This run uses the ASAP7 PDK with modified .lib files. The gates' delay, capacitance and power values were changed, so the results differ from those of the original ASAP7. The other PDK files (.lef, .gds, wire RC) are unchanged.

## src/rtl/parking_pkg.sv

```systemverilog
// Shared types and default sizing for the parking barrier controller.
package parking_pkg;

   typedef enum logic [1:0] {
      IDLE  = 2'd0,
      OPEN  = 2'd1,
      CLOSE = 2'd2
   } gate_state_t;

   typedef enum logic {
      LANE_ENTRY = 1'b0,
      LANE_EXIT  = 1'b1
   } lane_t;

   localparam int DEF_CAPACITY    = 8;
   localparam int DEF_CNT_W       = 4;
   localparam int DEF_OPEN_TICKS  = 20;
   localparam int DEF_CLOSE_TICKS = 4;
   localparam int DEF_TICK_W      = 5;

endpackage

```

## src/rtl/gate_arbiter.sv

```systemverilog
// Two-way round-robin between the entry and exit lanes.
// When both lanes are eligible the lane opposite the last one served wins.
module gate_arbiter
   import parking_pkg::*;
(
   input  logic  elig_entry,
   input  logic  elig_exit,
   input  lane_t last_served,
   output logic  grant_valid,
   output logic  grant_exit
);

   logic both;

   assign both        = elig_entry && elig_exit;
   assign grant_valid = elig_entry || elig_exit;
   assign grant_exit  = both ? (last_served == LANE_ENTRY) : elig_exit;

endmodule

```

## src/rtl/parking_gate_ctrl.sv

```systemverilog
// Parking barrier sequencer: request latching, round-robin grant, gate
// open/close timing on the 2 Hz tick, and lot occupancy tracking.
//
//   state | meaning
//   ------+-------------------------------------------------------------
//   IDLE  | barrier down, waiting for an eligible pending request
//   OPEN  | barrier up, waiting for car_passed or OPEN_TICKS ticks
//   CLOSE | barrier down, guard time of CLOSE_TICKS ticks before next grant
module parking_gate_ctrl
   import parking_pkg::*;
#(
   parameter int CAPACITY    = DEF_CAPACITY,
   parameter int CNT_W       = DEF_CNT_W,
   parameter int OPEN_TICKS  = DEF_OPEN_TICKS,
   parameter int CLOSE_TICKS = DEF_CLOSE_TICKS,
   parameter int TICK_W      = DEF_TICK_W
) (
   input  logic             clk_40MHz,
   input  logic             reset_n,
   input  logic             tick,
   input  logic             entry_req,
   input  logic             exit_req,
   input  logic             car_passed,
   output logic             door_trigger,
   output logic             gate_open,
   output logic             dir_exit,
   output logic [CNT_W-1:0] occupancy,
   output logic             full,
   output logic             timeout,
   output logic             reject
);

   gate_state_t       state;
   logic [TICK_W-1:0] tcnt;
   lane_t             last_served;
   logic              entry_pend;
   logic              exit_pend;
   logic              empty;
   logic              elig_entry;
   logic              elig_exit;
   logic              grant_valid;
   logic              grant_exit;
   logic              grant_now;
   logic              tick_last;

   assign full       = (occupancy == CNT_W'(CAPACITY));
   assign empty      = (occupancy == '0);
   assign elig_entry = entry_pend && !full;
   assign elig_exit  = exit_pend && !empty;
   assign grant_now  = (state == IDLE) && grant_valid;
   // Treat 0 like 1 so a corrupted counter can never stall the gate.
   assign tick_last  = (tcnt <= TICK_W'(1));

   gate_arbiter u_arbiter (
      .elig_entry  (elig_entry),
      .elig_exit   (elig_exit),
      .last_served (last_served),
      .grant_valid (grant_valid),
      .grant_exit  (grant_exit)
   );

   // Latch lane requests; refuse entry when full and exit when empty.
   // A request on a lane whose flag is already set is absorbed silently.
   always_ff @(posedge clk_40MHz) begin
      if (!reset_n) begin
         entry_pend <= 1'b0;
         exit_pend  <= 1'b0;
         reject     <= 1'b0;
      end else begin
         reject <= (entry_req && !entry_pend && full) ||
                   (exit_req  && !exit_pend  && empty);
         if (grant_now && !grant_exit)
            entry_pend <= 1'b0;
         else if (entry_req && !full)
            entry_pend <= 1'b1;
         if (grant_now && grant_exit)
            exit_pend <= 1'b0;
         else if (exit_req && !empty)
            exit_pend <= 1'b1;
      end
   end

   // Gate FSM with tick down-counter and saturating occupancy counter.
   always_ff @(posedge clk_40MHz) begin
      if (!reset_n) begin
         state        <= IDLE;
         tcnt         <= '0;
         last_served  <= LANE_EXIT;
         occupancy    <= '0;
         dir_exit     <= 1'b0;
         gate_open    <= 1'b0;
         door_trigger <= 1'b0;
         timeout      <= 1'b0;
      end else begin
         door_trigger <= 1'b0;
         timeout      <= 1'b0;
         case (state)
            IDLE: begin
               if (grant_valid) begin
                  state        <= OPEN;
                  tcnt         <= TICK_W'(OPEN_TICKS);
                  dir_exit     <= grant_exit;
                  last_served  <= grant_exit ? LANE_EXIT : LANE_ENTRY;
                  gate_open    <= 1'b1;
                  door_trigger <= 1'b1;
               end
            end
            OPEN: begin
               if (car_passed) begin
                  if (!dir_exit) begin
                     if (!full)
                        occupancy <= occupancy + CNT_W'(1);
                  end else if (!empty) begin
                     occupancy <= occupancy - CNT_W'(1);
                  end
                  state     <= CLOSE;
                  tcnt      <= TICK_W'(CLOSE_TICKS);
                  gate_open <= 1'b0;
               end else if (tick) begin
                  if (tick_last) begin
                     state     <= CLOSE;
                     tcnt      <= TICK_W'(CLOSE_TICKS);
                     gate_open <= 1'b0;
                     timeout   <= 1'b1;
                  end else begin
                     tcnt <= tcnt - TICK_W'(1);
                  end
               end
            end
            CLOSE: begin
               if (tick) begin
                  if (tick_last) begin
                     state <= IDLE;
                     tcnt  <= '0;
                  end else begin
                     tcnt <= tcnt - TICK_W'(1);
                  end
               end
            end
            default: begin
               state     <= IDLE;
               gate_open <= 1'b0;
            end
         endcase
      end
   end

endmodule
```

## config.mk

```make
export PLATFORM = asap7
export DESIGN_NAME = parking_gate_ctrl
export DESIGN_NICKNAME = d
export VERILOG_FILES = /design/src/rtl/parking_pkg.sv /design/src/rtl/gate_arbiter.sv /design/src/rtl/parking_gate_ctrl.sv
export SDC_FILE = /design/constraint.sdc
export NUM_CORES = 1
export LEC_CHECK = 0
export BC_NLDM_LIB_FILES = /design/modified/asap7sc7p5t_AO_RVT_FF_nldm_211120.lib /design/modified/asap7sc7p5t_INVBUF_RVT_FF_nldm_220122.lib /design/modified/asap7sc7p5t_OA_RVT_FF_nldm_211120.lib /design/modified/asap7sc7p5t_SIMPLE_RVT_FF_nldm_211120.lib /design/modified/asap7sc7p5t_SEQ_RVT_FF_nldm_220123.lib
export BUFFER_PORTS_ARGS = -buffer_cell BUFx2_ASAP7_75t_R
export CAP_MARGIN = 20
export CORE_MARGIN = 1
export CORE_UTILIZATION = 58
export CORNER = BC
export DETAILED_ROUTE_END_ITERATION = 7
export PLACE_DENSITY = 0.85
export RECOVER_POWER = 50
export SLEW_MARGIN = 20
export SYNTH_ARGS = -nofsm -noshare
export SYNTH_HDL_FRONTEND = slang
export SYNTH_SLANG_ARGS = --single-unit
```

## constraint.sdc

```tcl
# times in ps, capacitances in fF
create_clock -name clk_40MHz -period 390 [get_ports clk_40MHz]
set_clock_uncertainty 20 [all_clocks]
set_input_delay 19.5 -clock clk_40MHz [delete_from_list [all_inputs] [get_ports clk_40MHz]]
set_output_delay 19.5 -clock clk_40MHz [all_outputs]
set_load 1 [all_outputs]
```

## asap7_excerpts/config.mk

```make
# Excerpt of asap7/config.mk
# The design's config.mk overrides what is set with ?=.
export DONT_USE_CELLS          = *x1p*_ASAP7* *xp*_ASAP7*
export DONT_USE_CELLS          += SDF* ICG*
export IO_PLACER_H             ?= M4
export IO_PLACER_V             ?= M5
export MIN_ROUTING_LAYER       ?= M2
export MIN_CLK_ROUTING_LAYER   ?= M4
export MAX_ROUTING_LAYER       ?= M7
```

## asap7_excerpts/tech.lef

```lef
# Excerpt of asap7/lef/asap7_tech_1x_201209.lef
LAYER M2
  TYPE ROUTING ;
  DIRECTION HORIZONTAL ;
  WIDTH 0.018 ;
  PITCH 0.045 0.036 ;
END M2
LAYER M3
  TYPE ROUTING ;
  DIRECTION VERTICAL ;
  PITCH 0.036 ;
  WIDTH 0.018 ;
END M3
LAYER M4
  TYPE ROUTING ;
  DIRECTION HORIZONTAL ;
  PITCH 0.048 ;
  WIDTH 0.024 ;
END M4
LAYER M5
  TYPE ROUTING ;
  DIRECTION VERTICAL ;
  PITCH 0.048 ;
  WIDTH 0.024 ;
END M5
LAYER M6
  TYPE ROUTING ;
  DIRECTION HORIZONTAL ;
  PITCH 0.064 ;
  WIDTH 0.032 ;
END M6
LAYER M7
  TYPE ROUTING ;
  DIRECTION VERTICAL ;
  PITCH 0.064 ;
  WIDTH 0.032 ;
  TYPE ROUTING ;
  DIRECTION VERTICAL ;
END M7
# Excerpt of asap7/lef/asap7sc7p5t_28_R_1x_220121a.lef
SITE asap7sc7p5t
  CLASS CORE ;
  SIZE 0.054 BY 0.270 ;
END asap7sc7p5t
```

## asap7_excerpts/setRC.tcl

```tcl
# Excerpt of asap7/setRC.tcl
# kohm/um and fF/um, for estimates until the routed wires are extracted.
set_layer_rc -layer M2 -resistance 4.62311E-02 -capacitance 1.84542E-01
set_layer_rc -layer M3 -resistance 3.63251E-02 -capacitance 1.53955E-01
set_layer_rc -layer M4 -resistance 2.03083E-02 -capacitance 1.89434E-01
set_layer_rc -layer M5 -resistance 1.93005E-02 -capacitance 1.71593E-01
set_layer_rc -layer M6 -resistance 1.18619E-02 -capacitance 1.76146E-01
set_layer_rc -layer M7 -resistance 1.25311E-02 -capacitance 1.47030E-01
set_wire_rc -signal -resistance 3.23151E-02 -capacitance 1.73323E-01
set_wire_rc -clock -resistance 5.13971E-02 -capacitance 1.44549E-01
```

## asap7_excerpts/modified/cells.lib

```liberty
/* Modified .lib (not the original ASAP7 values) */
/* Excerpt of the modified library that the flow read. It holds, for a selection of cell families,
   the type with the most total area after synthesis of the first run. Some cells of the worst setup
   path after layout of the first run are included. Some of that path's arcs have their delay table,
   with only the index points near the path's slews and loads. Of an arc's conditions, only those
   that set its delay on the path are kept. The other tables are samples, cut to their first index
   points. All files have the units and conditions of the first. Other cells, attributes and tables
   are omitted. */
/* /design/modified/asap7sc7p5t_AO_RVT_FF_nldm_211120.lib (modified) */
library (asap7sc7p5t_AO_RVT_FF_nldm_211120) {
  delay_model : table_lookup;
  capacitive_load_unit (1,ff);
  leakage_power_unit : "1pW";
  time_unit : "1ps";
  voltage_unit : "1V";
  nom_voltage : 0.77;
  lu_table_template (delay_template_7x7_x1) {
    variable_1 : input_net_transition;
    variable_2 : total_output_net_capacitance;
  }
  cell (AO21x1_ASAP7_75t_R) {
    area : 0.08748;
    pin (Y) {
      direction : output;
      function : "(A1 * A2) + (B)";
      max_capacitance : 46.08;
      timing () {
        related_pin : "A2";
        timing_sense : positive_unate;
        timing_type : combinational;
        cell_rise (delay_template_7x7_x1) {
          index_1 ("5, 10, 20");
          index_2 ("1.44, 2.88");
          values ( \
            "17.4465, 22.2861", \
            "19.088, 23.9324", \
            "21.7367, 26.6153" \
          );
        }
      }
    }
    pin (A1) {
      direction : input;
      capacitance : 0.564207;
    }
    pin (A2) {
      direction : input;
      capacitance : 0.577097;
    }
    pin (B) {
      direction : input;
      capacitance : 0.577361;
    }
  }
  cell (AO32x1_ASAP7_75t_R) {
    area : 0.11664;
    pin (Y) {
      direction : output;
      function : "(A1 * A2 * A3) + (B1 * B2)";
      max_capacitance : 46.08;
      timing () {
        related_pin : "B2";
        timing_sense : positive_unate;
        timing_type : combinational;
        when : "(A1 * A2 * !A3 * B1)";
        cell_fall (delay_template_7x7_x1) {
          index_1 ("40, 80, 160");
          index_2 ("0.72, 1.44, 2.88");
          values ( \
            "37.3328, 40.2636, 45.3504", \
            "47.2888, 50.4107, 55.5227", \
            "61.3792, 64.8254, 70.1724" \
          );
        }
      }
    }
    pin (A1) {
      direction : input;
      capacitance : 0.505899;
    }
    pin (A2) {
      direction : input;
      capacitance : 0.427461;
    }
    pin (A3) {
      direction : input;
      capacitance : 0.470878;
    }
    pin (B1) {
      direction : input;
      capacitance : 0.442177;
    }
    pin (B2) {
      direction : input;
      capacitance : 0.403211;
    }
  }
  cell (AOI211x1_ASAP7_75t_R) {
    area : 0.17496;
    pin (Y) {
      direction : output;
      function : "(!A1 * !B * !C) + (!A2 * !B * !C)";
      max_capacitance : 46.08;
      timing () {
        related_pin : "A1";
        timing_sense : negative_unate;
        timing_type : combinational;
        cell_fall (delay_template_7x7_x1) {
          index_1 ("20, 40");
          index_2 ("5.76, 11.52");
          values ( \
            "41.2141, 68.7162", \
            "46.0628, 73.5225" \
          );
        }
      }
    }
    pin (A1) {
      direction : input;
      capacitance : 0.833351;
    }
    pin (A2) {
      direction : input;
      capacitance : 0.90727;
    }
    pin (B) {
      direction : input;
      capacitance : 0.887316;
    }
    pin (C) {
      direction : input;
      capacitance : 0.964309;
    }
  }
  cell (AOI21x1_ASAP7_75t_R) {
    area : 0.11664;
    leakage_power () {
      value : 46.0518;
    }
    pin (Y) {
      direction : output;
      function : "(!A1 * !B) + (!A2 * !B)";
      max_capacitance : 23.04;
    }
    pin (A1) {
      direction : input;
      capacitance : 1.12821;
    }
    pin (A2) {
      direction : input;
      capacitance : 0.991691;
    }
    pin (B) {
      direction : input;
      capacitance : 1.12987;
    }
  }
}
/* /design/modified/asap7sc7p5t_INVBUF_RVT_FF_nldm_220122.lib (modified) */
library (asap7sc7p5t_INVBUF_RVT_FF_nldm_211120) {
  lu_table_template (delay_template_7x7_x1) {
    variable_1 : input_net_transition;
    variable_2 : total_output_net_capacitance;
  }
  power_lut_template (power_template_7x7_x1) {
    variable_1 : input_transition_time;
    variable_2 : total_output_net_capacitance;
  }
  cell (BUFx2_ASAP7_75t_R) {
    area : 0.0729;
    leakage_power () {
      value : 43.4893;
    }
    pin (Y) {
      direction : output;
      function : "A";
      max_capacitance : 92.16;
      timing () {
        related_pin : "A";
        timing_sense : positive_unate;
        timing_type : combinational;
        cell_rise (delay_template_7x7_x1) {
          index_1 ("5, 10");
          index_2 ("1.44, 2.88");
          values ( \
            "9.36809, 11.0564", \
            "10.4938, 12.1778" \
          );
        }
      }
    }
    pin (A) {
      direction : input;
      capacitance : 0.542419;
    }
  }
  cell (INVx1_ASAP7_75t_R) {
    area : 0.04374;
    leakage_power () {
      value : 15.3296;
    }
    pin (Y) {
      direction : output;
      function : "!A";
      max_capacitance : 46.08;
      timing () {
        related_pin : "A";
        timing_sense : negative_unate;
        timing_type : combinational;
        cell_rise (delay_template_7x7_x1) {
          index_1 ("5, 10");
          index_2 ("0.72, 1.44");
          values ( \
            "6.02323, 8.31348", \
            "7.73729, 10.2637" \
          );
        }
      }
      internal_power () {
        related_pin : "A";
        rise_power (power_template_7x7_x1) {
          index_1 ("5, 10, 20");
          index_2 ("0.72, 1.44, 2.88");
          values ( \
            "0.152992, 0.157567, 0.161322", \
            "0.147305, 0.150059, 0.152846", \
            "0.149291, 0.150367, 0.151265" \
          );
        }
      }
    }
    pin (A) {
      direction : input;
      capacitance : 0.587996;
    }
  }
}
/* /design/modified/asap7sc7p5t_OA_RVT_FF_nldm_211120.lib (modified) */
library (asap7sc7p5t_OA_RVT_FF_nldm_211120) {
  lu_table_template (delay_template_7x7_x1) {
    variable_1 : input_net_transition;
    variable_2 : total_output_net_capacitance;
  }
  power_lut_template (power_template_7x7_x1) {
    variable_1 : input_transition_time;
    variable_2 : total_output_net_capacitance;
  }
  cell (OA21x2_ASAP7_75t_R) {
    area : 0.10206;
    leakage_power () {
      value : 55.6447;
    }
    pin (Y) {
      direction : output;
      function : "(A1 * B) + (A2 * B)";
      max_capacitance : 92.16;
      timing () {
        related_pin : "A1";
        timing_sense : positive_unate;
        timing_type : combinational;
        cell_rise (delay_template_7x7_x1) {
          index_1 ("5, 10, 20");
          index_2 ("1.44, 2.88");
          values ( \
            "12.4663, 14.4833", \
            "13.6311, 15.6486", \
            "15.8645, 17.8612" \
          );
        }
      }
      internal_power () {
        related_pin : "B";
        when : "(!A1 * A2)";
        rise_power (power_template_7x7_x1) {
          index_1 ("5, 10, 20");
          index_2 ("1.44, 2.88");
          values ( \
            "0.194568, 0.203572", \
            "0.189281, 0.197688", \
            "0.185019, 0.191035" \
          );
        }
      }
    }
    pin (A1) {
      direction : input;
      capacitance : 0.667826;
    }
    pin (A2) {
      direction : input;
      capacitance : 0.700369;
    }
    pin (B) {
      direction : input;
      capacitance : 0.687227;
    }
  }
}
/* /design/modified/asap7sc7p5t_SIMPLE_RVT_FF_nldm_211120.lib (modified) */
library (asap7sc7p5t_SIMPLE_RVT_FF_nldm_250407) {
  lu_table_template (delay_template_7x7) {
    variable_1 : input_net_transition;
    variable_2 : total_output_net_capacitance;
  }
  cell (AND3x1_ASAP7_75t_R) {
    area : 0.08748;
    cell_leakage_power : 39.979;
    leakage_power () {
      value : 39.979;
    }
    pin (Y) {
      direction : output;
      function : "(A * B * C)";
      max_capacitance : 46.08;
    }
    pin (A) {
      direction : input;
      capacitance : 0.601056;
    }
    pin (B) {
      direction : input;
      capacitance : 0.563451;
    }
    pin (C) {
      direction : input;
      capacitance : 0.593784;
    }
  }
  cell (AND3x2_ASAP7_75t_R) {
    area : 0.10206;
    pin (Y) {
      direction : output;
      function : "(A * B * C)";
      max_capacitance : 92.16;
      timing () {
        related_pin : "A";
        timing_sense : positive_unate;
        timing_type : combinational;
        cell_rise (delay_template_7x7) {
          index_1 ("20, 40, 80");
          index_2 ("2.88, 5.76, 11.52");
          values ( \
            "19.2787, 22.7692, 28.841", \
            "22.5042, 26.0644, 32.1841", \
            "26.934, 30.4622, 36.6291" \
          );
        }
      }
    }
    pin (A) {
      direction : input;
      capacitance : 0.601796;
    }
    pin (B) {
      direction : input;
      capacitance : 0.563348;
    }
    pin (C) {
      direction : input;
      capacitance : 0.593877;
    }
  }
  cell (FAx1_ASAP7_75t_R) {
    area : 0.20412;
    cell_leakage_power : 94.5295;
    leakage_power () {
      value : 94.5295;
    }
    pin (CON) {
      direction : output;
      function : "(!A * !B) + (!A * !CI) + (!B * !CI)";
      max_capacitance : 46.08;
      timing () {
        related_pin : "A";
        timing_sense : negative_unate;
        timing_type : combinational;
        cell_rise (delay_template_7x7) {
          index_1 ("5, 10");
          index_2 ("0.72, 1.44");
          values ( \
            "10.675, 13.5478", \
            "11.7043, 14.5867" \
          );
        }
      }
    }
    pin (SN) {
      direction : output;
      function : "(A * B * !CI) + (A * !B * CI) + (!A * B * CI) + (!A * !B * !CI)";
      max_capacitance : 46.08;
    }
    pin (A) {
      direction : input;
      capacitance : 1.67549;
    }
    pin (B) {
      direction : input;
      capacitance : 1.83842;
    }
    pin (CI) {
      direction : input;
      capacitance : 1.35406;
    }
  }
  cell (NAND2x1_ASAP7_75t_R) {
    area : 0.08748;
    cell_leakage_power : 59.1485;
    leakage_power () {
      value : 59.1485;
    }
    pin (Y) {
      direction : output;
      function : "(!A) + (!B)";
      max_capacitance : 46.08;
      timing () {
        related_pin : "A";
        timing_sense : negative_unate;
        timing_type : combinational;
        cell_rise (delay_template_7x7) {
          index_1 ("5, 10, 20");
          index_2 ("0.72, 1.44");
          values ( \
            "6.04885, 7.61062", \
            "7.3273, 8.8984", \
            "9.58955, 11.4589" \
          );
        }
      }
    }
    pin (A) {
      direction : input;
      capacitance : 1.00345;
    }
    pin (B) {
      direction : input;
      capacitance : 1.00491;
    }
  }
  cell (NOR2x1_ASAP7_75t_R) {
    area : 0.08748;
    cell_leakage_power : 19.7253;
    leakage_power () {
      value : 19.7253;
    }
    pin (Y) {
      direction : output;
      function : "(!A * !B)";
      max_capacitance : 46.08;
      timing () {
        related_pin : "A";
        timing_sense : negative_unate;
        timing_type : combinational;
        cell_rise (delay_template_7x7) {
          index_1 ("5, 10, 20");
          index_2 ("0.72, 1.44");
          values ( \
            "8.16867, 10.443", \
            "9.63594, 11.9828", \
            "11.5263, 14.3244" \
          );
        }
      }
    }
    pin (A) {
      direction : input;
      capacitance : 0.893341;
    }
    pin (B) {
      direction : input;
      capacitance : 0.905436;
    }
  }
  cell (OR3x1_ASAP7_75t_R) {
    area : 0.08748;
    cell_leakage_power : 45.1402;
    leakage_power () {
      value : 45.1402;
    }
    pin (Y) {
      direction : output;
      function : "(A) + (B) + (C)";
      max_capacitance : 46.08;
      timing () {
        related_pin : "A";
        timing_sense : positive_unate;
        timing_type : combinational;
        cell_rise (delay_template_7x7) {
          index_1 ("5, 10, 20");
          index_2 ("0.72, 1.44");
          values ( \
            "7.78871, 9.41156", \
            "8.88592, 10.5108", \
            "10.3846, 12.0329" \
          );
        }
      }
    }
    pin (A) {
      direction : input;
      capacitance : 0.640621;
    }
    pin (B) {
      direction : input;
      capacitance : 0.600923;
    }
    pin (C) {
      direction : input;
      capacitance : 0.633343;
    }
  }
  cell (XOR2x2_ASAP7_75t_R) {
    area : 0.16038;
    cell_leakage_power : 74.1284;
    leakage_power () {
      value : 74.1284;
    }
    pin (Y) {
      direction : output;
      function : "(A * !B) + (!A * B)";
      max_capacitance : 92.16;
      timing () {
        related_pin : "A";
        timing_sense : non_unate;
        timing_type : combinational;
        cell_rise (delay_template_7x7) {
          index_1 ("5, 10");
          index_2 ("1.44, 2.88, 5.76");
          values ( \
            "22.7668, 25.3148, 29.6522", \
            "24.2129, 26.765, 31.1016" \
          );
        }
      }
    }
    pin (A) {
      direction : input;
      capacitance : 1.19499;
    }
    pin (B) {
      direction : input;
      capacitance : 1.29809;
    }
  }
}
/* /design/modified/asap7sc7p5t_SEQ_RVT_FF_nldm_220123.lib (modified) */
library (asap7sc7p5t_SEQ_RVT_FF_nldm_220123) {
  lu_table_template (delay_template_7x7) {
    variable_1 : input_net_transition;
    variable_2 : total_output_net_capacitance;
  }
  power_lut_template (passive_power_template_7x1) {
    variable_1 : input_transition_time;
  }
  cell (DFFHQNx1_ASAP7_75t_R) {
    area : 0.2916;
    leakage_power () {
      value : 81.3769;
    }
    pin (QN) {
      direction : output;
      function : "IQN";
      max_capacitance : 46.08;
      timing () {
        related_pin : "CLK";
        timing_sense : non_unate;
        timing_type : rising_edge;
        cell_rise (delay_template_7x7) {
          index_1 ("10, 20, 40");
          index_2 ("2.88, 5.76, 11.52");
          values ( \
            "35.2578, 42.5674, 55.3446", \
            "37.3366, 44.631, 57.3966", \
            "40.3046, 47.5982, 60.3636" \
          );
        }
      }
    }
    pin (CLK) {
      direction : input;
      capacitance : 0.422828;
      internal_power () {
        when : "(!D * !QN)";
        fall_power (passive_power_template_7x1) {
          index_1 ("5, 10");
          values ( \
            "0.503657, 0.499592" \
          );
        }
      }
    }
    pin (D) {
      direction : input;
      capacitance : 0.503293;
    }
    ff (IQN,IQNN) {
      clocked_on : "CLK";
      next_state : "!D";
    }
  }
}
```

Results with the modified .lib:
After elaboration in Yosys (flattened, before gate mapping) --
Index checks and enable logic that the tools add are counted.
Storage, ports and cells: register bits after elaboration 19, input bits 6, output and inout port bits 10
Cells by class: add/subtract/negate cells 3, magnitude comparators 1, eq/ne operators 10, multiplexer cells 26, bitwise operators 5, reductions and logical operators 31
Operators by type and width (number):
- $mux 5 | 6
- $pmux 5 s3 | 1
- $logic_and 1x1->1 | 12
- $mux 2 | 6
- $mux 4 | 3
- $reduce_and 4->1 | 3
- $ne 2x2->1 const B | 5
- $mux 1 | 8
- $ne 3x3->1 const B | 2
- $pmux 2 s3 | 1
- $le 5x1->1 const B | 1
- $logic_not 1->1 | 5
- $not 1->1 | 5
- $reduce_and 5->1 | 1
- $sub 5x1->5 const B | 1
- $add 4x1->4 const B | 1
- $eq 4x4->1 const B | 1
- $logic_not 4->1 | 1
- $reduce_and 2->1 | 2
- $reduce_or 2->1 | 2
- $reduce_or 4->1 | 1
- $sub 4x1->4 const B | 1
- $pmux 1 s3 | 1
- $reduce_bool 3->1 | 1
- 4 further kinds | 5

Longest topological paths before layout --
Gate-level depths: netlist of the first run.
word-level depth 8, mapped depth 7, mapped depth without buffers 5

By module --
Synthesis of the first run repeated with hierarchy kept, for this count alone.
Unflattened totals: cell total of the unflattened synthesis 130, area total of the unflattened synthesis 15.746 µm²
By module, submodules not included:
- parking_gate_ctrl | instances 1, cells an instance 127, area an instance 15.455 µm², sequential area each 5.540 µm²
- gate_arbiter | instances 1, cells an instance 3, area an instance 0.292 µm², sequential area each 0.000 µm²

Least setup slack after synthesis of the first run --
OpenSTA, ideal clock, no wires.
kind register to register, start point reg occupancy[0], end point reg tcnt[1], library setup time 9.0 ps, arrival 178.3 ps, required time 361.0 ps, slack 182.7 ps, stages on the path, launching flop included 6, period minus slack after synthesis 207.3 ps, cells stage by stage DFFHQNx1 > BUFx6f > AND3x2 > AO21x2 > AOI211x1 > AO32x1
Between the ends: longest elaborated chain between the ends 6, elaborated cells on any way between the ends 9, those cells by class eq/ne (2); reduce/logical (7)
Ends and longest elaborated chain:
- start, declared | line parking_gate_ctrl.sv:27 | output logic [CNT_W-1:0] occupancy,
- start signal, assigned | line parking_gate_ctrl.sv:112 | occupancy <= occupancy + CNT_W'(1);
- start signal, assigned | line parking_gate_ctrl.sv:114 | occupancy <= occupancy - CNT_W'(1);
- $eq 4x4->1 / $logic_not 4->1 (equally long branches) | line parking_gate_ctrl.sv:46, parking_gate_ctrl.sv:47
- $logic_not 1->1
- $logic_and 1x1->1, on equally long branches | line parking_gate_ctrl.sv:48, parking_gate_ctrl.sv:49
- $logic_or 1x1->1 (*) | line gate_arbiter.sv:16 | assign grant_valid = elig_entry || elig_exit;
- $ne 2x2->1 (no line) (*)
- $reduce_and 4->1 (no line) (*)
- end signal, assigned | line parking_gate_ctrl.sv:101 | tcnt <= TICK_W'(OPEN_TICKS);
- end signal, assigned | line parking_gate_ctrl.sv:117 | tcnt <= TICK_W'(CLOSE_TICKS);
- end signal, assigned | line parking_gate_ctrl.sv:122 | tcnt <= TICK_W'(CLOSE_TICKS);
- end, declared | line parking_gate_ctrl.sv:34 | logic [TICK_W-1:0] tcnt;
Mark *: on every way between the ends. The rest lies on a longest branch, timed or not. A chain may end at the register's enable or synchronous reset.

Worst setup path in the final report of the first run --
start point reg occupancy[0], end point reg tcnt[3]
The elaborated chain is that of the path after synthesis.

Use of the excerpt's cells after synthesis of the first run --
Cells by type:
- DFFHQNx1 | number 19, area of all instances 5.540 µm²
- OA21x2 | number 11, area of all instances 1.123 µm²
- INVx1 | number 20, area of all instances 0.875 µm²
- AND3x1 | number 9, area of all instances 0.787 µm²
- AOI21x1 | number 4, area of all instances 0.467 µm²
- BUFx2 | number 6, area of all instances 0.437 µm²
- NAND2x1 | number 5, area of all instances 0.437 µm²
- NOR2x1 | number 5, area of all instances 0.437 µm²
- AO32x1 | number 3, area of all instances 0.350 µm²
- OR3x1 | number 4, area of all instances 0.350 µm²
- XOR2x2 | number 2, area of all instances 0.321 µm²
- FAx1 | number 1, area of all instances 0.204 µm²
- AO21x1 | number 2, area of all instances 0.175 µm²
- AOI211x1 | number 1, area of all instances 0.175 µm²
- AND3x2 | number 1, area of all instances 0.102 µm²
- other types (15) | number 38, area of all instances 4.359 µm²
- all cells | number 131, area of all instances 16.140 µm²

Slew, load and delay along the final worst setup path of the first run --
With extracted wires. A load is pins plus wire; the timer also models wire resistance, so a delay can differ from the table's value at that load.
Start of the path: kind register to register, clock arrival at the launching flip-flop 23.2 ps
Arc by arc:
- DFFHQNx1 | timing arc CLK->QN, edges rise->rise, input wire delay 0.0 ps, input transition 15.8 ps, fanout 8, load capacitance 7.89 fF, cell delay 48.1 ps
- AND3x2 | timing arc A->Y, edges rise->rise, input wire delay 0.7 ps, input transition 44.7 ps, fanout 4, load capacitance 2.89 fF, cell delay 22.9 ps
- AO21x1 | timing arc A2->Y, edges rise->rise, input wire delay 0.4 ps, input transition 11.4 ps, fanout 3, load capacitance 2.77 fF, cell delay 23.8 ps
- AOI211x1 | timing arc A1->Y, edges rise->fall, input wire delay 0.3 ps, input transition 23.7 ps, fanout 9, load capacitance 8.17 fF, cell delay 53.2 ps
- AO32x1 | timing arc B2->Y, edges fall->fall, input wire delay 0.9 ps, input transition 100.7 ps, fanout 1, load capacitance 0.60 fF, cell delay 50.4 ps
End of the path: arrival 223.9 ps, required time 392.3 ps, slack 168.5 ps

Results with the modified .lib:
==> results of run 1 <==
-- path summary, 6_finish.rpt --
check	cells past startpoint	slack, ps	startpoint	end
setup / recovery	4	168	occupancy[0]$_SDFFE_PN0P_	tcnt[3]$_SDFFE_PN0P_
hold / removal	4	3	tick	state[1]$_SDFFE_PN0P_
setup reg to reg	4	168	occupancy[0]$_SDFFE_PN0P_	tcnt[3]$_SDFFE_PN0P_
hold reg to reg	2	21	gate_open$_SDFFE_PN0P_	gate_open$_SDFFE_PN0P_
-- cell families after synthesis --
| group | after synthesis | share of synthesized area (%) |
|---|---|---|
| AO/OA/AOI/OAI | 37 | 26.4 |
| XOR/XNOR | 3 | 2.98 |
| adder cells (fa/ha/maj) | 1 | 1.26 |
| buffers and inverters | 30 | 11.4 |
| flip-flops | 19 | 34.3 |
| AND/OR/NAND/NOR | 41 | 23.7 |
-- per-layer routing --
layer,track usage (%),part of all wire (%)
M7,0,0
M2,15.0,38
M6,0,0
M4,1.62,6.9
M3,13.3,50
M5,3.32,4.2
-- area by class of cell --
cell class / count / area [um^2]
fillers: 154 / 8.63
inverters: 21 / 1.02
multi-input cells: 82 / 8.75
repair buffers: 21 / 1.53
well taps: 38 / 1.11
flip-flops and latches: 19 / 5.54
clock buffers: 4 / 0.292
-- cells in the final DEF, fill, tap and decap left out --
cell type and instances:
AND2x2 7, AND3x1 9, AND3x2 1, AND4x1 5
AND4x2 1, AO21x1 3, AO32x1 3, AOI211x1 1
AOI21x1 4, AOI221x1 1, BUFx2 25, DFFHQNx1 19
FAx1 1, INVx1 20, INVx8 1, NAND2x1 5
NAND3x1 1, NOR2x1 5, OA211x2 6, OA21x2 11
OAI21x1 7, OAI22x1 1, OR3x1 4, OR3x2 1
OR4x1 2, XNOR2x2 1, XOR2x2 2
-- worst max-delay path, delay by kind of cell, from the launching register on --
kind            cells  cell delay, ps
simple gates        1              23
flops               1              48
compound gates      3             127
-- per-stage QoR --
stage	cells	hold WS (ps)	total power, uW	util, %	instance area (um^2)
final	185	2.75	128	67.9	18.2
after global placement	175	19.7	96.3	65.2	17.5
after global routing	185	2.84	133	67.9	18.2
after floorplan	131	3.77	92.1	-	16.1
after detailed placement	175	19.9	97.1	65.2	17.5
after CTS	185	2.78	129	67.9	18.3
-- where the power goes --
group	internal [uW]	switching [uW]
combinational	16.7	18.6
clock	11.2	20.8
sequential	55.3	5.46
-- flip-flops by register name (all words and copies together), names as in the netlist --
name          count
state             2
gate_open         1
reject            1
last_served       1
timeout           1
door_trigger      1
tcnt              5
exit_pend         1
dir_exit          1
occupancy         4
entry_pend        1
-- repair_timing --
item	CTS	global route
hold endpoints to repair	12	0
setup buffers	0	0
hold buffers	6	0
==> impl_metrics.csv, run 1 <==
group,metric,value,unit
timing,final-setup-viol-count,0,
detailed_routing,m2_length,100,um
place,port_buffers,15,
global_routing,track_usage,6.77,%
synth,yosysTopAreaCell,"DFFHQNx1",
layout,drive_gt1_share,38.1,%
detailed_routing,via_per_inst,6.19,
setup_path,crit_slowest_cell,"AOI211x1",
cts,cts_tree,"done",
floorplanning,die_height,7.28,um
timing,finalHoldViolations,0,
synth,synth_area_leaders,"DFFHQNx1 34%, OA21x2 7.0%, INVx1 5.4%, OAI21x1 5.1%, AND3x1 4.9%",
setup_path,critPathRequiredTime,392,ps
place,dp_hpwl,198,um
synth,synth_top_area_share,34.3,%
place,gp_congestion,0.470,
detailed_routing,drc,0,
layout,synthToLayoutAreaGrowth,13.0,%
timing,max_freq,4510,MHz
floorplanning,die_width,7.28,um
setup_path,path_class,"reg -> reg",
setup_path,end_kind,"register",
global_routing,grt_max_degree,22,
synth,yosysSeqAreaShare,34.3,%
synth,synth_commonest_cells,"20 x INVx1, 19 x DFFHQNx1, 11 x OA21x2, 9 x AND3x1",
cts,cts_max_path_buffers,2,
pwr,leakagePower,0.00622,uW
detailed_routing,wl_m3,131,um
global_routing,grt_overflow,0,
job,cap_violations,0,
setup_path,cp_cell_sequence,"AND3x2, AO21x1, AOI211x1, AO32x1",
synth,synth-warning-count,1,
detailed_routing,ant_nets,0,
global_routing,grt_first_pass_wirelength,456,um
cts,clock_latency,24,ps
cts,cts.sinks,19,
floorplanning,die-area,52.9,um^2
cts,h-tree-depth,1,
pwr,ir_drop,3230,uV
timing,slew_violations,0,
detailed_routing,firstDrtPassIters,3,
timing,post-route-period-util,56.8,%
cts,cts_root_buffer,"BUFx2",
detailed_routing,via_count,1145,
status,outcome,"complete, no violations",
setup_path,start_kind,"register",
detailed_routing,drt_iter0_drc,25,
synth,synth-main-ff-cell,"DFFHQNx1",
synth,yosys.cell_types.count,30,
detailed_routing,avgRoutedWirePerCell,1.42,um
place,pre_cts_ws,166,ps
timing,worst_slack,168,ps
cts,cts_buffers,3,
floorplanning,core.rowCount,19,
floorplanning,start_util,60.1,%
layout,nets,155,
synth,syn_inst,131,
synth,postSynthAreaPerCell,0.123,um^2
setup_path,slowest_delay,53,ps
setup_path,cp.arrival,224,ps
global_routing,grt_pass1_vias,1077,
synth,synth.most_common_cell,"INVx1",
cts,cts_resized,0,
detailed_routing,routed_wl,262,um
detailed_routing,wl_m4,18,um
timing,worst_pin_slew,101,ps
synth,ys_ff_latch,19,
timing,tns,0,ps
timing,relSlewSlack,68.5,%
cts,path_clk_slew,16,ps
floorplanning,core_area,26.9,um^2
worst_hold_path,hold_path_class,"in -> reg",
synth,synth_area,16.1,um^2
synth,syn_nets,138,
timing,rsz0062_at_grt,"no",
synth,async_flop_share,0,%
setup_path,cp_max_fo,9,
floorplanning,ioPinCount,16,
timing,finalCriticalPeriod,222,ps
layout,diodes,0,
pwr,power_density,7020,nW/um^2
Note: power is estimated with default switching activity, not from simulation.
==> run 2: changes to the inputs <==
CORE_UTILIZATION = 51   (was 58)
PLACE_DENSITY = 0.8   (was 0.85)
clock period = 190 ps   (was 390 ps; I/O delays follow)
Results with the modified .lib:
==> impl_metrics.csv, run 2 (synthesis results as in run 1) <==
group,metric,value,unit
floorplanning,die_width,7.63,um
detailed_routing,routed_wl,276,um
setup_path,cp.arrival,173,ps
setup_path,crit_slowest_cell,"DFFHQNx1",
floorplanning,start_util,53.7,%
timing,relSlewSlack,83.1,%
place,pre_cts_ws,12.9,ps
place,gp_congestion,0.468,
cts,cts.sinks,19,
layout,synthToLayoutAreaGrowth,19.5,%
layout,design_area,19.3,um^2
timing,slew_violations,0,
layout,finalNonFillerCells,200,
setup_path,cp_max_fo,9,
detailed_routing,avgRoutedWirePerCell,1.38,um
global_routing,grt_pass1_vias,1137,
layout,nets,168,
job,cap_violations,0,
global_routing,grt_max_degree,14,
global_routing,grt_use_m2,13.6,%
setup_path,path_delay_family,"compound AO/OA/AOI/OAI gates",
timing,max_freq,5660,MHz
pwr,ir_drop,6330,uV
cts,post-cts-setup-buffer-count,0,
setup_path,path_class,"reg -> reg",
detailed_routing,wl_m3,140,um
layout,diodes,0,
detailed_routing,ant_nets,0,
layout,mostFrequentLayoutCells,"35 x BUFx2, 20 x INVx1, 19 x DFFHQNx1",
layout,final_common_cell,"BUFx2",
floorplanning,core.rowCount,20,
layout,top_register,"tcnt",
layout,largest_register_ffs,5,
cts,cts_max_path_buffers,2,
timing,rsz0062_at_grt,"no",
global_routing,use_m3,12.5,%
floorplanning,die_height,7.63,um
cts,h-tree-depth,1,
place,port_buffers,15,
pwr,power,266,uW
detailed_routing,drt_iter0_drc,31,
global_routing,track_usage,6.07,%
global_routing,grt_busiest_layer,"M2",
place,placedCellCount,183,
place,placed_area,18.2,um^2
setup_path,critPathRequiredTime,186,ps
timing,post-route-period-util,93.1,%
timing,finalCriticalPeriod,177,ps
setup_path,slowest_delay,46,ps
global_routing,grt_overflow,0,
layout,largestRegisters,"tcnt x5, occupancy x4, state x2",
setup_path,cp_num_buf_inv,1,
detailed_routing,via_per_inst,5.97,
global_routing,m4_usage,1.48,%
detailed_routing,firstDrtPassIters,3,
timing,finalHoldViolations,0,
cts,cts_tree,"done",
detailed_routing,via_count,1194,
floorplanning,core_area,30.0,um^2
place,dp_hpwl,201,um
layout,drive_gt1_share,43.1,%
cts,clock_latency,23,ps
detailed_routing,m2_length,106,um
timing,worst_slack,13.2,ps
setup_path,end_kind,"register",
timing,worst_pin_slew,54.2,ps
global_routing,grt_first_pass_wirelength,471,um
pwr,power_density,13800,nW/um^2
cts,cts_root_buffer,"BUFx2",
floorplanning,ioPinCount,16,
worst_hold_path,hold_path_class,"in -> reg",
detailed_routing,wl_m4,20,um
detailed_routing,drc,0,
setup_path,start_kind,"register",
setup_path,cp_cell_sequence,"AND3x1, AO21x2, AOI211x1, BUFx3, OAI21x1, AO32x1",
cts,path_clk_slew,16,ps
floorplanning,die-area,58.1,um^2
pwr,leakagePower,0.00668,uW
cts,cts_buffers,3,
status,outcome,"complete, no violations",
timing,final-setup-viol-count,0,
[run 2: cell types whose count changed in the layout (fill, tap and decap cells not counted)]
cell	before	now
AO21x1	3	2
AND3x1	9	10
BUFx3	0	3
AO21x2	0	1
AND3x2	1	0
BUFx2	25	35
[run 2: worst min-delay path: cells and delay by family]
family	cells	cell delay, ps
compound gates	1	5
simple gates	2	23
buf+inv	2	18
[run 2: routing by layer]
metal	vias to the layer above	part of all wire, %
M1	503	-
M2	617	38
M3	61	51
M4	13	7.2
M5	0	3.3
M6	0	0
M7	-	0
[run 2: final cells by class]
cell class,count,area [um^2]
Multi-Input combinational cell,82,8.75
Clock buffer,4,0.292
Sequential cell,19,5.54
Timing Repair Buffer,34,2.52
Inverter,21,1.02
Fill cell,171,10.7
Tap cell,40,1.17
[run 2: path summary, 6_finish.rpt]
check,start,end,slack (ps),depth (start not counted)
setup / recovery,occupancy[1]$_SDFFE_PN0P_,tcnt[1]$_SDFFE_PN0P_,13,6
hold reg to reg,gate_open$_SDFFE_PN0P_,gate_open$_SDFFE_PN0P_,21,2
setup reg to reg,occupancy[1]$_SDFFE_PN0P_,tcnt[1]$_SDFFE_PN0P_,13,6
hold / removal,tick,state[1]$_SDFFE_PN0P_,2,5
[run 2: stage by stage]
| stage | hold slack [ps] | TNS [ps] | util (%) |
|---|---|---|---|
| 2_1_floorplan | -6.23 | -32.5 | - |
| 3_3_place_gp | 9.75 | 0 | 60.7 |
| 3_5_place_dp | 9.94 | 0 | 60.7 |
| 4_1_cts | 1.50 | 0 | 64.8 |
| 5_1_grt | 2.05 | 0 | 64.2 |
| 6_report | 2.11 | 0 | 64.2 |
[run 2: power by group]
group	internal [uW]	switching (uW)
logic	38.1	41.4
clock network	22.9	40.3
registers	114	9.83
total	175	91.6
[run 2: repair_timing]
action,CTS,global route
hold buffers,13,0
resized for setup,0,0
endpoints found under the hold margin,17,0
==> run 3: changes to the inputs <==
CTS_BUF_LIST = BUFx16f_ASAP7_75t_R   (was default)
Results with the modified .lib:
==> impl_metrics.csv, run 3 (synthesis results as in run 1) <==
group,metric,value,unit
cts,h-tree-depth,1,
timing,relSlewSlack,82.9,%
timing,slew_violations,0,
cts,cts.sinks,19,
setup_path,path_class,"reg -> reg",
timing,max_freq,5610,MHz
setup_path,cp_cell_sequence,"AND3x1, AO21x2, AOI211x1, BUFx3, OAI21x1, AO32x1",
floorplanning,ioPinCount,16,
pwr,ir_drop,10200,uV
detailed_routing,wl_m4,18,um
layout,synthToLayoutAreaGrowth,23.0,%
detailed_routing,drc,0,
detailed_routing,drt_iter0_drc,36,
layout,mostFrequentLayoutCells,"29 x BUFx2, 21 x INVx1, 19 x DFFHQNx1",
place,placedCellCount,183,
layout,regArea,5.54,um^2
floorplanning,die_width,7.63,um
layout,fillers,163,
setup_path,crit_slowest_cell,"DFFHQNx1",
global_routing,grt_overflow,0,
cts,clock_latency,20,ps
cts,post-cts-setup-buffer-count,0,
setup_path,critPathRequiredTime,181,ps
worst_hold_path,hold_path_class,"in -> reg",
global_routing,grt_max_degree,21,
setup_path,rrSetupSlack,12,ps
cts,cts_root_buffer,"BUFx16f",
layout,finalNonFillerCells,198,
place,port_buffers,15,
layout,diodes,0,
detailed_routing,avgRoutedWirePerCell,1.42,um
global_routing,track_usage,6.20,%
layout,finish.utilization,66.1,%
setup_path,slowest_delay,43,ps
cts,cts_tree,"done",
job,cap_violations,0,
timing,final-setup-viol-count,0,
floorplanning,core_area,30.0,um^2
detailed_routing,m2_length,108,um
detailed_routing,routed_wl,282,um
detailed_routing,wl_m3,146,um
timing,post-route-period-util,93.8,%
timing,worst_pin_slew,54.6,ps
layout,top_register,"tcnt",
place,gp_congestion,0.468,
detailed_routing,via_count,1226,
pwr,power_density,18900,nW/um^2
global_routing,grt_pass1_vias,1159,
layout,multi_input_area,8.75,um^2
pwr,leakagePower,0.00705,uW
cts,cts_max_path_buffers,2,
floorplanning,start_util,53.7,%
setup_path,start_kind,"register",
place,dp_hpwl,201,um
setup_path,cp_max_fo,9,
floorplanning,core.rowCount,20,
global_routing,grt_first_pass_wirelength,483,um
cts,cts_buffers,3,
layout,largest_register_ffs,5,
detailed_routing,via_per_inst,6.19,
detailed_routing,firstDrtPassIters,2,
detailed_routing,ant_nets,0,
floorplanning,die_height,7.63,um
setup_path,end_kind,"register",
timing,finalHoldViolations,0,
setup_path,cp.arrival,169,ps
layout,largestRegisters,"tcnt x5, occupancy x4, state x2",
floorplanning,die-area,58.1,um^2
layout,final_common_cell,"BUFx2",
layout,nets,166,
timing,rsz0062_at_grt,"no",
status,outcome,"complete, no violations",
layout,drive_gt1_share,41.8,%
cts,path_clk_slew,6,ps
timing,finalCriticalPeriod,178,ps
## run 3: changes by cell type in the layout (fill, tap and decap cells not counted)
cell / change
BUFx2: -6
BUFx16f: +3
INVx1: +1
## run 3: stage by stage
step	setup TNS, ps	power, uW	hold WS, ps	setup slack, ps	instance area (um^2)
finish	0	375	0.0919	11.7	19.9
global route	0	386	0.310	7.78	19.9
CTS	0	377	0.158	14.2	20.0
detailed placement	0	202	9.94	12.9	18.2
global placement	0	201	9.75	15.6	18.2
floorplan	-32.5	189	-6.23	-13.9	16.3
## run 3: path summary, 6_finish.rpt
| check | cells after the start | endpoint | from |
|---|---|---|---|
| worst max-delay path | 6 | tcnt[1]$_SDFFE_PN0P_ | occupancy[1]$_SDFFE_PN0P_ |
| worst min-delay path | 5 | state[1]$_SDFFE_PN0P_ | car_passed |
| worst max register to register | 6 | tcnt[1]$_SDFFE_PN0P_ | occupancy[1]$_SDFFE_PN0P_ |
| worst min register to register | 2 | gate_open$_SDFFE_PN0P_ | gate_open$_SDFFE_PN0P_ |
## run 3: layer usage
| metal | global-route usage [%] | share of wire (%) | vias to the layer above |
|---|---|---|---|
| M7 | 0 | 0 | - |
| M4 | 1.84 | 6.4 | 13 |
| M6 | 0 | 0 | 0 |
| M1 | - | - | 499 |
| M5 | 1.95 | 3.2 | 0 |
| M3 | 13.1 | 52 | 62 |
| M2 | 13.3 | 38 | 652 |
## run 3: cell type report
cell class / instances / share of cell area [%]
Sequential cell: 19 / 27.9
Timing Repair Buffer: 32 / 12.0
Multi-Input combinational cell: 82 / 44.1
Inverter: 21 / 5.14
Clock buffer: 3 / 4.85
Tap cell: 40 / 5.87
Clock inverter: 1 / 0.220
## run 3: report_power, final
part	switching [uW]	internal (uW)	total (uW)
registers	9.84	116	126
clock network	52.8	118	171
logic	41.4	37.5	79.0
## run 3: worst max-delay path: cells and delay by family (launching register included)
kind,cells,cell delay [ps]
buffers and inverters,1,17
and+or+nand+nor,1,20
DFF,1,43
AOI/OAI and AO/OA,4,66
## run 3: repair_timing
item	in CTS	in global routing
setup endpoints to repair	0	0
hold buffers	10	1
hold endpoints to repair	12	1
resized for setup	0	0
